File: config.mk
export PLATFORM = asap7
export DESIGN_NAME = vga_timing_gen_flat
export DESIGN_NICKNAME = d
export VERILOG_FILES = /design/src/rtl/vga_timing_gen_if.sv /design/src/rtl/vga_timing_gen.sv /design/src/flat_wrapper.sv
export SDC_FILE = /design/constraint.sdc
export NUM_CORES = 1
export LEC_CHECK = 0
export BUFFER_PORTS_ARGS = -buffer_cell BUFx2_ASAP7_75t_R
export CORE_ASPECT_RATIO = 0.75
export CORE_MARGIN = 1
export CORE_UTILIZATION = 50
export CORNER = TC
export DETAILED_ROUTE_END_ITERATION = 6
export HOLD_SLACK_MARGIN = 3.0
export PLACE_DENSITY = 0.84
export SYNTH_ARGS = -nofsm -noshare
export SYNTH_HDL_FRONTEND = slang
export SYNTH_SLANG_ARGS = --single-unit
File: constraint.sdc
# times in ps, capacitances in fF
create_clock -name Clk -period 813 [get_ports Clk]
set_input_delay 40.65 -clock Clk [delete_from_list [all_inputs] [get_ports Clk]]
set_output_delay 40.65 -clock Clk [all_outputs]
set_load 3 [all_outputs]
File: src/rtl/vga_timing_gen_if.sv
// rtl/vga_timing_gen_if.sv - VGA raster timing signal bundle between timing generator and pixel pipeline
interface vga_timing_gen_if;
  logic       pixel_clk;
  logic       pixel_ce;
  logic [9:0] DrawX;
  logic [9:0] DrawY;
  logic       hs;
  logic       vs;
  logic       blank_n;
  logic       sync_n;
  logic       frame_start;
  logic       vblank_start;

  modport master (
    output pixel_clk, pixel_ce, DrawX, DrawY, hs, vs, blank_n, sync_n,
           frame_start, vblank_start
  );

  modport slave (
    input pixel_clk, pixel_ce, DrawX, DrawY, hs, vs, blank_n, sync_n,
          frame_start, vblank_start
  );
endinterface

File: src/rtl/vga_timing_gen.sv
// rtl/vga_timing_gen.sv - 640x480@60 VGA raster counters, syncs, blanking and frame strobes
module vga_timing_gen #(
  parameter int H_VISIBLE = 640,
  parameter int H_FP      = 16,
  parameter int H_SYNC    = 96,
  parameter int H_BP      = 48,
  parameter int V_VISIBLE = 480,
  parameter int V_FP      = 10,
  parameter int V_SYNC    = 2,
  parameter int V_BP      = 33
) (
  input  logic            Clk,
  input  logic            Reset_n,
  vga_timing_gen_if.master vga
);

  localparam int H_TOTAL = H_VISIBLE + H_FP + H_SYNC + H_BP;
  localparam int V_TOTAL = V_VISIBLE + V_FP + V_SYNC + V_BP;

  localparam logic [9:0] H_LAST   = 10'(H_TOTAL - 1);
  localparam logic [9:0] V_LAST   = 10'(V_TOTAL - 1);
  localparam logic [9:0] H_VIS_W  = 10'(H_VISIBLE);
  localparam logic [9:0] V_VIS_W  = 10'(V_VISIBLE);
  localparam logic [9:0] HS_START = 10'(H_VISIBLE + H_FP);
  localparam logic [9:0] HS_END   = 10'(H_VISIBLE + H_FP + H_SYNC);
  localparam logic [9:0] VS_START = 10'(V_VISIBLE + V_FP);
  localparam logic [9:0] VS_END   = 10'(V_VISIBLE + V_FP + V_SYNC);

  logic       phase;
  logic [9:0] hc;
  logic [9:0] vc;
  logic       hs_q;
  logic       vs_q;
  logic       blank_q;
  logic       fs_q;
  logic       vb_q;

  logic [9:0] hc_nxt;
  logic [9:0] vc_nxt;
  logic       hs_nxt;
  logic       vs_nxt;
  logic       blank_nxt;
  logic       fs_nxt;
  logic       vb_nxt;

  // Divide Clk by two; the flop doubles as the DAC pixel clock and the pixel step enable
  always_ff @(posedge Clk or negedge Reset_n) begin
    if (!Reset_n) begin
      phase <= 1'b0;
    end else begin
      phase <= ~phase;
    end
  end

  // Next raster position and its decode, so registered outputs line up with DrawX/DrawY
  always_comb begin
    hc_nxt = hc + 10'd1;
    vc_nxt = vc;
    if (hc == H_LAST) begin
      hc_nxt = 10'd0;
      if (vc == V_LAST) begin
        vc_nxt = 10'd0;
      end else begin
        vc_nxt = vc + 10'd1;
      end
    end
    hs_nxt    = !((hc_nxt >= HS_START) && (hc_nxt < HS_END));
    vs_nxt    = !((vc_nxt >= VS_START) && (vc_nxt < VS_END));
    blank_nxt = (hc_nxt < H_VIS_W) && (vc_nxt < V_VIS_W);
    fs_nxt    = (hc_nxt == 10'd0) && (vc_nxt == 10'd0);
    vb_nxt    = (hc_nxt == 10'd0) && (vc_nxt == V_VIS_W);
  end

  // Counters and decoded syncs move only on pixel steps and hold otherwise
  always_ff @(posedge Clk or negedge Reset_n) begin
    if (!Reset_n) begin
      hc      <= 10'd0;
      vc      <= 10'd0;
      hs_q    <= 1'b1;
      vs_q    <= 1'b1;
      blank_q <= 1'b0;
    end else if (phase) begin
      hc      <= hc_nxt;
      vc      <= vc_nxt;
      hs_q    <= hs_nxt;
      vs_q    <= vs_nxt;
      blank_q <= blank_nxt;
    end
  end

  // Strobes fire on the step into (0,0) / (0,V_VISIBLE) and clear on the following Clk
  always_ff @(posedge Clk or negedge Reset_n) begin
    if (!Reset_n) begin
      fs_q <= 1'b0;
      vb_q <= 1'b0;
    end else if (phase) begin
      fs_q <= fs_nxt;
      vb_q <= vb_nxt;
    end else begin
      fs_q <= 1'b0;
      vb_q <= 1'b0;
    end
  end

  assign vga.pixel_clk    = phase;
  assign vga.pixel_ce     = phase;
  assign vga.DrawX        = hc;
  assign vga.DrawY        = vc;
  assign vga.hs           = hs_q;
  assign vga.vs           = vs_q;
  assign vga.blank_n      = blank_q;
  assign vga.sync_n       = 1'b0;
  assign vga.frame_start  = fs_q;
  assign vga.vblank_start = vb_q;

endmodule

File: src/flat_wrapper.sv
// flat-port wrapper written by rule: the top's interface ports become plain ports
module vga_timing_gen_flat 
#(
  parameter int H_VISIBLE = 640,
  parameter int H_FP      = 16,
  parameter int H_SYNC    = 96,
  parameter int H_BP      = 48,
  parameter int V_VISIBLE = 480,
  parameter int V_FP      = 10,
  parameter int V_SYNC    = 2,
  parameter int V_BP      = 33
)
  (Clk, Reset_n, vga_pixel_clk, vga_pixel_ce, vga_DrawX, vga_DrawY, vga_hs, vga_vs, vga_blank_n, vga_sync_n, vga_frame_start, vga_vblank_start);
  vga_timing_gen_if vga_i ();
  input  logic Clk;
  input  logic Reset_n;
  output wire logic [$bits(vga_i.pixel_clk)-1:0] vga_pixel_clk;
  output wire logic [$bits(vga_i.pixel_ce)-1:0] vga_pixel_ce;
  output wire logic [$bits(vga_i.DrawX)-1:0] vga_DrawX;
  output wire logic [$bits(vga_i.DrawY)-1:0] vga_DrawY;
  output wire logic [$bits(vga_i.hs)-1:0] vga_hs;
  output wire logic [$bits(vga_i.vs)-1:0] vga_vs;
  output wire logic [$bits(vga_i.blank_n)-1:0] vga_blank_n;
  output wire logic [$bits(vga_i.sync_n)-1:0] vga_sync_n;
  output wire logic [$bits(vga_i.frame_start)-1:0] vga_frame_start;
  output wire logic [$bits(vga_i.vblank_start)-1:0] vga_vblank_start;
  assign vga_pixel_clk = vga_i.pixel_clk;
  assign vga_pixel_ce = vga_i.pixel_ce;
  assign vga_DrawX = vga_i.DrawX;
  assign vga_DrawY = vga_i.DrawY;
  assign vga_hs = vga_i.hs;
  assign vga_vs = vga_i.vs;
  assign vga_blank_n = vga_i.blank_n;
  assign vga_sync_n = vga_i.sync_n;
  assign vga_frame_start = vga_i.frame_start;
  assign vga_vblank_start = vga_i.vblank_start;
  vga_timing_gen #(.H_VISIBLE(H_VISIBLE), .H_FP(H_FP), .H_SYNC(H_SYNC), .H_BP(H_BP), .V_VISIBLE(V_VISIBLE), .V_FP(V_FP), .V_SYNC(V_SYNC), .V_BP(V_BP)) u_core (.Clk(Clk), .Reset_n(Reset_n), .vga(vga_i));
endmodule
**Word-level counts from Yosys, hierarchy flattened**

Index checks and enable logic that the tools add are counted.

- Flip-flop bits (word level): 26

- Multiplexer cells: 5
- Reduce and logical (&&, ||, !) cells: 9
- Bitwise logic cells: 1
- Add/subtract/negate cells: 2
- Equality and inequality tests: 3
- Order comparisons: 6

Operators with widths:

| operator | number |
|---|---|
| two-way mux 10 bit | 3 |
| adder 10 x 1 -> 10 bit, second input constant | 2 |
| == test 10 bit, second input constant | 2 |
| logical NOT 10 bit | 2 |
| less-than comparator 10 bit, second input constant | 2 |
| less-than comparator 10 x 9 -> 1 bit, second input constant | 2 |
| == test 10 x 9 -> 1 bit, second input constant | 1 |
| greater-or-equal comparator 10 bit, second input constant | 1 |
| greater-or-equal comparator 10 x 9 -> 1 bit, second input constant | 1 |
| logical AND 1 bit | 5 |
| logical NOT 1 bit | 2 |
| two-way mux 1 bit | 2 |
| NOT 1 bit | 1 |

**Depth between registers and ports, before layout**

Gate-level depths: netlist (run 1).

- Depth after elaboration: 6
- Mapped depth: 9

**Least setup slack after synthesis (run 1)**

No wires, ideal clock.

- Path kind: reg2reg
- Start point: reg u_core.hc[4], in the netlist u_core.vga.DrawX[4]
- End point: reg u_core.fs_q, in the netlist u_core.vga.frame_start
- Period minus slack after synthesis: 393.2 ps
- Library setup time: 22.2 ps
- Arrival time: 371.0 ps
- Cell stages (with the launch flop): 10
- Path buffers: 2
- Path slack: 419.8 ps
- Cell sequence: DFFASRHQNx1 -> OR5x1 -> BUFx3 -> OR5x1 -> BUFx6f -> AOI21x1 -> AOI21x1 -> OR5x1 -> AOI211x1 -> AND5x2

- Word-level cells in the longest chain between the ends: 5
- Elaborated cells between the ends (all ways): 8

RTL lines:

| element | RTL line | text |
|---|---|---|
| from (decl) | vga_timing_gen.sv:30 | `logic [9:0] hc;` |
| from (signal assigned) | vga_timing_gen.sv:83 | `hc <= hc_nxt;` |
| adder 10 x 1 -> 10 bit or == test 10 bit (tied branches) | vga_timing_gen.sv:57, vga_timing_gen.sv:59 |  |
| two-way mux 10 bit | vga_timing_gen.sv:59 | `if (hc == H_LAST) begin` |
| logical NOT 10 bit | vga_timing_gen.sv:70 | `fs_nxt = (hc_nxt == 10'd0) && (vc_nxt == 10'd0);` |
| logical AND 1 bit * | vga_timing_gen.sv:70 |  |
| two-way mux 1 bit * | vga_timing_gen.sv:96 | `end else if (phase) begin` |
| to (signal assigned) | vga_timing_gen.sv:97 | `fs_q <= fs_nxt;` |
| to (decl) | vga_timing_gen.sv:35 | `logic fs_q;` |

Every way passes the cells marked *; elsewhere a longest branch is shown, timed or not.
A chain may end at the register's enable or synchronous reset.

**Worst setup path in the final report (run 1)**

Same ends and word-level chain as after synthesis.

==> flow_metrics.py, run 1 <==
metrics = {
    "status": {
        "outcome": "finished clean",
    },
    "clocking": {
        "clk_latency_ps": 51,
        "cts_tree": "built",
        "htreeDepth": 1,
        "clk_pin_slew_worst_paths_ps": 44,
        "clockRootBuffer": "BUFx2",
        "cts-resized-gates": 0,
        "cts.sinks": 26,
        "cts_buffers": 3,
        "clk_path_buf_depth": 2,
    },
    "worst_setup_path": {
        "path_common_cell": "OR5x1",
        "rrSetupSlack_ps": 371,
        "cp_slowest_cell": "OR5x1",
        "path_max_fanout": 13,
        "worstPathArrival_ps": 477,
        "slowest_delay_ps": 92,
        "cp_cell_sequence": "OR5x1 > OR5x1 > OR2x2 > OR3x1 > XNOR2x1 > NAND2x1 > AND5x2",
        "crit_path_end_kind": "register",
        "crit_path_start_kind": "register",
        "crit_type": "reg -> reg",
        "critical_path_required_ps": 848,
    },
    "layout": {
        "layout-drive-gt1-share": 0.266,
        "area_growth_pct": 17.3,
        "fin_cells": 264,
        "fin_area_um2": 27.7,
        "diodes": 0,
        "final_nets": 225,
    },
    "floorplan": {
        "die_x_um": 9.93,
        "pin_count": 30,
        "initial_core_util": 0.528,
        "row_count": 21,
        "die_area_um2": 79.0,
        "die_y_um": 7.95,
        "core_um2": 44.7,
    },
    "logic_synthesis": {
        "syn_inst": 173,
        "ys_ff_latch": 26,
        "ys_seq_area_frac": 0.418,
        "synth_commonest_cells": "INVx1 (29), DFFASRHQNx1 (26), AO21x1 (14)",
        "synthFlopType": "DFFASRHQNx1",
        "synth_area_leaders": "DFFASRHQNx1 (42%), XNOR2x2 (8.2%), INVx1 (5.4%)",
        "synth_area_um2": 23.6,
        "synth_top_area_share": 0.418,
        "syn_avg_cell_area_um2": 0.136,
        "synthDistinctLibCells": 29,
        "yosysMostFrequentCell": "INVx1",
        "synth_area_leader_cell": "DFFASRHQNx1",
        "async_flop_share": 1.00,
        "yosysWarnings": 1,
    },
    "routing": {
        "via_count": 1668,
        "drt_pass1_iterations": 2,
        "wl_m3_um": 175,
        "wl_um": 407,
        "wl_per_cell_um": 1.54,
        "vias_per_cell": 6.32,
        "drt_iter0_drc": 36,
        "wl_m4_um": 47,
        "postRouteAntennaNets": 0,
        "wl_m2_um": 166,
        "route.detailed.drc": 0,
    },
    "timing": {
        "rsz0062_at_grt": "false",
        "tns_ps": 0,
        "maxSlewHeadroom": 0.284,
        "post-route-min-period_ps": 442,
        "maxSlewViolCount": 0,
        "fin_skew_ps": 5.31,
        "hold_viol": 0,
        "tightest_slew_ps": 229,
        "whs_ps": 12.5,
        "max_freq_mhz": 2260,
        "setup_viol": 0,
        "period_share": 0.544,
    },
    "power_and_ir_drop": {
        "vdd_ir_drop_max_v": 0.000821,
        "p_total_mw": 0.0438,
        "leakagePower_nw": 23.5,
        "powerDensity_nw_per_um2": 1580,
    },
    "flow_run": {
        "max_cap_violations": 0,
    },
    "place": {
        "placed_cell_area_um2": 27.2,
        "hpwl_um": 322,
        "placed_cells": 259,
        "portBuffers": 28,
        "gp_congestion": 0.503,
    },
    "min_path": {
        "hp-class": "in -> async",
    },
    "global_route": {
        "grt_pass1_wl_um": 668,
        "grt_start_max_net_pins": 30,
        "grt_usage": 0.0666,
        "gr-total-overflow": 0,
        "grt_pass1_vias": 1469,
    },
}
[cells in the final DEF (no fill, tap or decap), types with 5 or more instances in the layout]
cell | Yosys | layout
AND2x2 | 5 | 5
AO21x1 | 14 | 14
AOI21x1 | 6 | 6
BUFx2 | 7 | 32
DFFASRHQNx1 | 26 | 26
INVx1 | 29 | 29
NAND2x1 | 9 | 9
NOR2x1 | 7 | 7
OAI21x1 | 6 | 6
OR3x1 | 13 | 13
OR4x1 | 8 | 8
TIEHIx1 | 1 | 26
XNOR2x2 | 12 | 12
[sequential cells by signal, indices dropped and copies added (netlist names)]
register / count
u_core.vga.DrawX: 10
u_core.vga.DrawY: 10
u_core.vga.blank_n: 1
u_core.vga.frame_start: 1
u_core.vga.hs: 1
u_core.vga.pixel_ce: 1
u_core.vga.vblank_start: 1
u_core.vga.vs: 1
[routing by layer]
layer  vias up  track usage  share of wire
M1         647            -              -
M2         889        0.171           0.41
M3         112        0.116           0.43
M4          20       0.0215           0.12
M5           0       0.0195          0.047
M6           0            0              0
M7           -            0              0
[final timing paths]
check                                    startpoint                endpoint  cells past startpoint
worst max-delay path            u_core.vga.DrawX[4]  u_core.vga.frame_start                      7
worst min-delay path                        Reset_n     u_core.vga.DrawX[6]                      2
worst max register to register  u_core.vga.DrawX[4]  u_core.vga.frame_start                      7
worst min register to register        u_core.vga.hs           u_core.vga.hs                      1
max in group asynchronous                   Reset_n           u_core.vga.vs                      2
min in group Clk                      u_core.vga.hs           u_core.vga.hs                      1
[stage by stage]
stage,setup slack (ps),util
6_report,371,0.619
5_1_grt,358,0.619
4_1_cts,371,0.619
3_3_place_gp,382,0.609
2_1_floorplan,420,-
3_5_place_dp,375,0.609
[cell families (layout without fill, tap and decap cells)]
kind of cell,Yosys count,in the layout,synth area share
flops,26,26,0.418
xor+xnor,15,15,0.103
simple gates,60,60,0.246
compound gates,32,32,0.145
buf+inv,38,62,0.0852
other cells,2,27,0.00371
[critical path: cells and delay by family (launching register included)]
family                    cells  cell delay (ps)
DFF                           1               88
and+or+nand+nor               6              312
xor gates and xnor gates      1               25
[where the power goes]
part	internal (mW)	switching [mW]	leakage, nW
registers	0.0229	0	4.07
clock network	0.00796	0.0110	0.443
logic	0.000130	0.00169	19.0
total	0.0310	0.0127	23.5
[cell type report]
| cell class | instances | area [um2] |
|---|---|---|
| fillers | 255 | 17.0 |
| multi-input cells | 107 | 11.6 |
| flip-flops and latches | 26 | 9.86 |
| repair buffers | 29 | 2.11 |
| inverters | 29 | 1.27 |
| well taps | 42 | 1.22 |
| tie cells | 27 | 1.18 |
| clock buffers | 4 | 0.394 |
[repair_timing]
action                                 in CTS  in global routing
hold buffers                                1                  0
endpoints found under the hold margin      12                  0
setup buffers                               0                  0
(Power assumes the default switching activity.)
==> run 2, diff against run 1 <==
--- a/config.mk
+++ b/config.mk
@@ -12,7 +12,7 @@
 export CORNER = TC
 export DETAILED_ROUTE_END_ITERATION = 6
 export HOLD_SLACK_MARGIN = 3.0
-export PLACE_DENSITY = 0.84
+export PLACE_DENSITY = 0.87
 export SYNTH_ARGS = -nofsm -noshare
 export SYNTH_HDL_FRONTEND = slang
 export SYNTH_SLANG_ARGS = --single-unit
==> constraint.sdc (replaced) <==
# times in ps, capacitances in fF
create_clock -name Clk -period 390 [get_ports Clk]
set_input_delay 19.5 -clock Clk [delete_from_list [all_inputs] [get_ports Clk]]
set_output_delay 19.5 -clock Clk [all_outputs]
set_load 3 [all_outputs]
==> run 2 against run 1 <==
  * Clock skew rose by 1.3 ps
  * Maximum frequency rose by 18%
  * Die area did not move
  * Combinational power rose by 150%
  * Routed wire length rose by 8.1%
  * Setup slack got worse by 360 ps
  * Non-clock buffer count rose by 16
  * Global-route usage rose by 0.60 points
  * Highest routed layer unchanged
  * Power rose by 96%
  * Critical path type unchanged
  * Sequential power rose by 110%
  * Flip-flop and latch count did not move
  * Hold slack improved by 2.5 ps
==> flow_metrics.py, run 2 (synthesis results as in run 1) <==
metrics = {
    "floorplan": {
        "pin_count": 30,
        "core_um2": 44.7,
        "die_area_um2": 79.0,
        "die_y_um": 7.95,
        "initial_core_util": 0.528,
        "row_count": 21,
        "die_x_um": 9.93,
    },
    "layout": {
        "layout_commonest_cell": "BUFx2",
        "fin_util": 0.647,
        "layout-drive-gt1-share": 0.319,
        "diodes": 0,
        "final_cell_mix": "BUFx2 (36), INVx1 (29), DFFASRHQNx1 (26), TIEHIx1 (26), AO21x1 (14)",
        "final_nets": 241,
        "regArea_um2": 9.86,
        "area_growth_pct": 22.6,
        "n_fill_cell": 247,
        "multi_input_area_um2": 11.7,
    },
    "min_path": {
        "hp-class": "in -> async",
    },
    "timing": {
        "maxSlewHeadroom": 0.629,
        "finalWorstSetupSlack_ps": 14.0,
        "rsz0062_at_grt": "false",
        "fin_skew_ps": 6.66,
        "maxSlewViolCount": 0,
        "tns_ps": 0,
        "period_share": 0.964,
        "max_freq_mhz": 2660,
        "setup_viol": 0,
        "post-route-min-period_ps": 376,
        "hold_viol": 0,
        "tightest_slew_ps": 119,
    },
    "power_and_ir_drop": {
        "vdd_ir_drop_max_v": 0.00196,
        "leakagePower_nw": 26.2,
        "powerDensity_nw_per_um2": 2960,
        "p_total_mw": 0.0856,
    },
    "worst_setup_path": {
        "crit_type": "reg -> reg",
        "regToRegStartpoint": "u_core.vga.DrawX[3]",
        "startpoint": "u_core.vga.DrawX[3]",
        "path_max_fanout": 8,
        "cp_slowest_cell": "DFFASRHQNx1",
        "crit_path_start_kind": "register",
        "timing.critical_path.buf_inv": 1,
        "crit_path_end_kind": "register",
        "slowest_delay_ps": 70,
        "critical_path_required_ps": 425,
        "crit_cells": 7,
        "worstPathArrival_ps": 411,
        "reg2regPathDepth": 7,
        "cp_top_family": "simple AND/OR/NAND/NOR gates",
        "cp_cell_sequence": "OR5x1 > OR5x2 > BUFx3 > OR3x1 > AO221x1 > AOI211x1 > AND5x2",
    },
    "routing": {
        "vias_per_cell": 6.36,
        "route.detailed.drc": 0,
        "wl_um": 440,
        "via_count": 1781,
        "drt_pass1_iterations": 3,
        "wl_m3_um": 200,
        "wl_per_cell_um": 1.57,
        "drt_iter0_drc": 38,
        "postRouteAntennaNets": 0,
        "wl_m4_um": 56,
        "wl_m2_um": 175,
    },
    "status": {
        "outcome": "finished clean",
    },
    "global_route": {
        "grt_pass1_vias": 1613,
        "grt_start_max_net_pins": 25,
        "grt_pass1_wl_um": 730,
        "gr-total-overflow": 0,
        "grt_usage": 0.0726,
    },
    "place": {
        "hpwl_um": 350,
        "portBuffers": 28,
        "gp_congestion": 0.537,
        "pre_cts_slack_ps": 11.1,
    },
    "clocking": {
        "cts.sinks": 26,
        "clockRootBuffer": "BUFx2",
        "clk_path_buf_depth": 2,
        "clk_pin_slew_worst_paths_ps": 47,
        "cts_buffers": 3,
        "clk_latency_ps": 53,
        "cts_tree": "built",
        "htreeDepth": 1,
    },
    "flow_run": {
        "max_cap_violations": 0,
    },
}
## run 2: cell count changes in the layout (fill, tap and decap cells not counted)
cell and delta:
INVx3 +1, OR5x2 +1, BUFx2 +4, OR5x1 -1, BUFx8 -1, BUFx3 +12
## run 2: tightest hold or removal path: stages
cell and delay (ps):
BUFx2 13, BUFx2 16, BUFx2 16, BUFx2 18, BUFx2 20
## run 2: metrics by stage
step	hold slack, ps	instances	area [um2]
3_3_place_gp	41.4	271	28.3
6_report	15.0	280	28.9
4_1_cts	16.3	280	28.9
3_5_place_dp	42.1	271	28.3
2_1_floorplan	-7.17	198	24.7
5_1_grt	16.4	280	28.9
## run 2: layout make-up
cell class | instances | area share
clock buffers | 3 | 0.00756
inverters | 29 | 0.0438
multi-input cells | 107 | 0.403
repair buffers | 45 | 0.119
flip-flops and latches | 26 | 0.341
well taps | 42 | 0.0423
clock inverters | 1 | 0.00252
tie cells | 27 | 0.0408
## run 2: where the power goes
part	total, mW	leakage (nW)	switching [mW]	internal [mW]
combinational	0.00456	21.8	0.00376	0.000781
sequential	0.0478	4.07	0	0.0478
clock	0.0332	0.281	0.0241	0.00913
## run 2: routing by layer
layer,up-vias,share of wire,track usage
M4,13,0.13,0.0267
M6,0,0,0
M2,956,0.40,0.175
M3,135,0.45,0.141
M7,-,0,0
M1,677,-,-
M5,0,0.016,0.0115
## run 2: timing repair
action                     4_1_cts  5_1_grt
setup endpoints to repair        0        1
hold endpoints to repair        26        0
hold buffers                     5        0
gates resized for setup          0        1
setup buffers                    0        0
## run 2: final timing paths
check / to / slack [ps]
max: u_core.vga.frame_start / 14
min: u_core.vga.hs / 15
max reg2reg: u_core.vga.frame_start / 14
min reg2reg: u_core.vga.hs / 56
max in group asynchronous: u_core.vga.DrawX[9] / 315
min in group Clk: u_core.vga.hs / 56
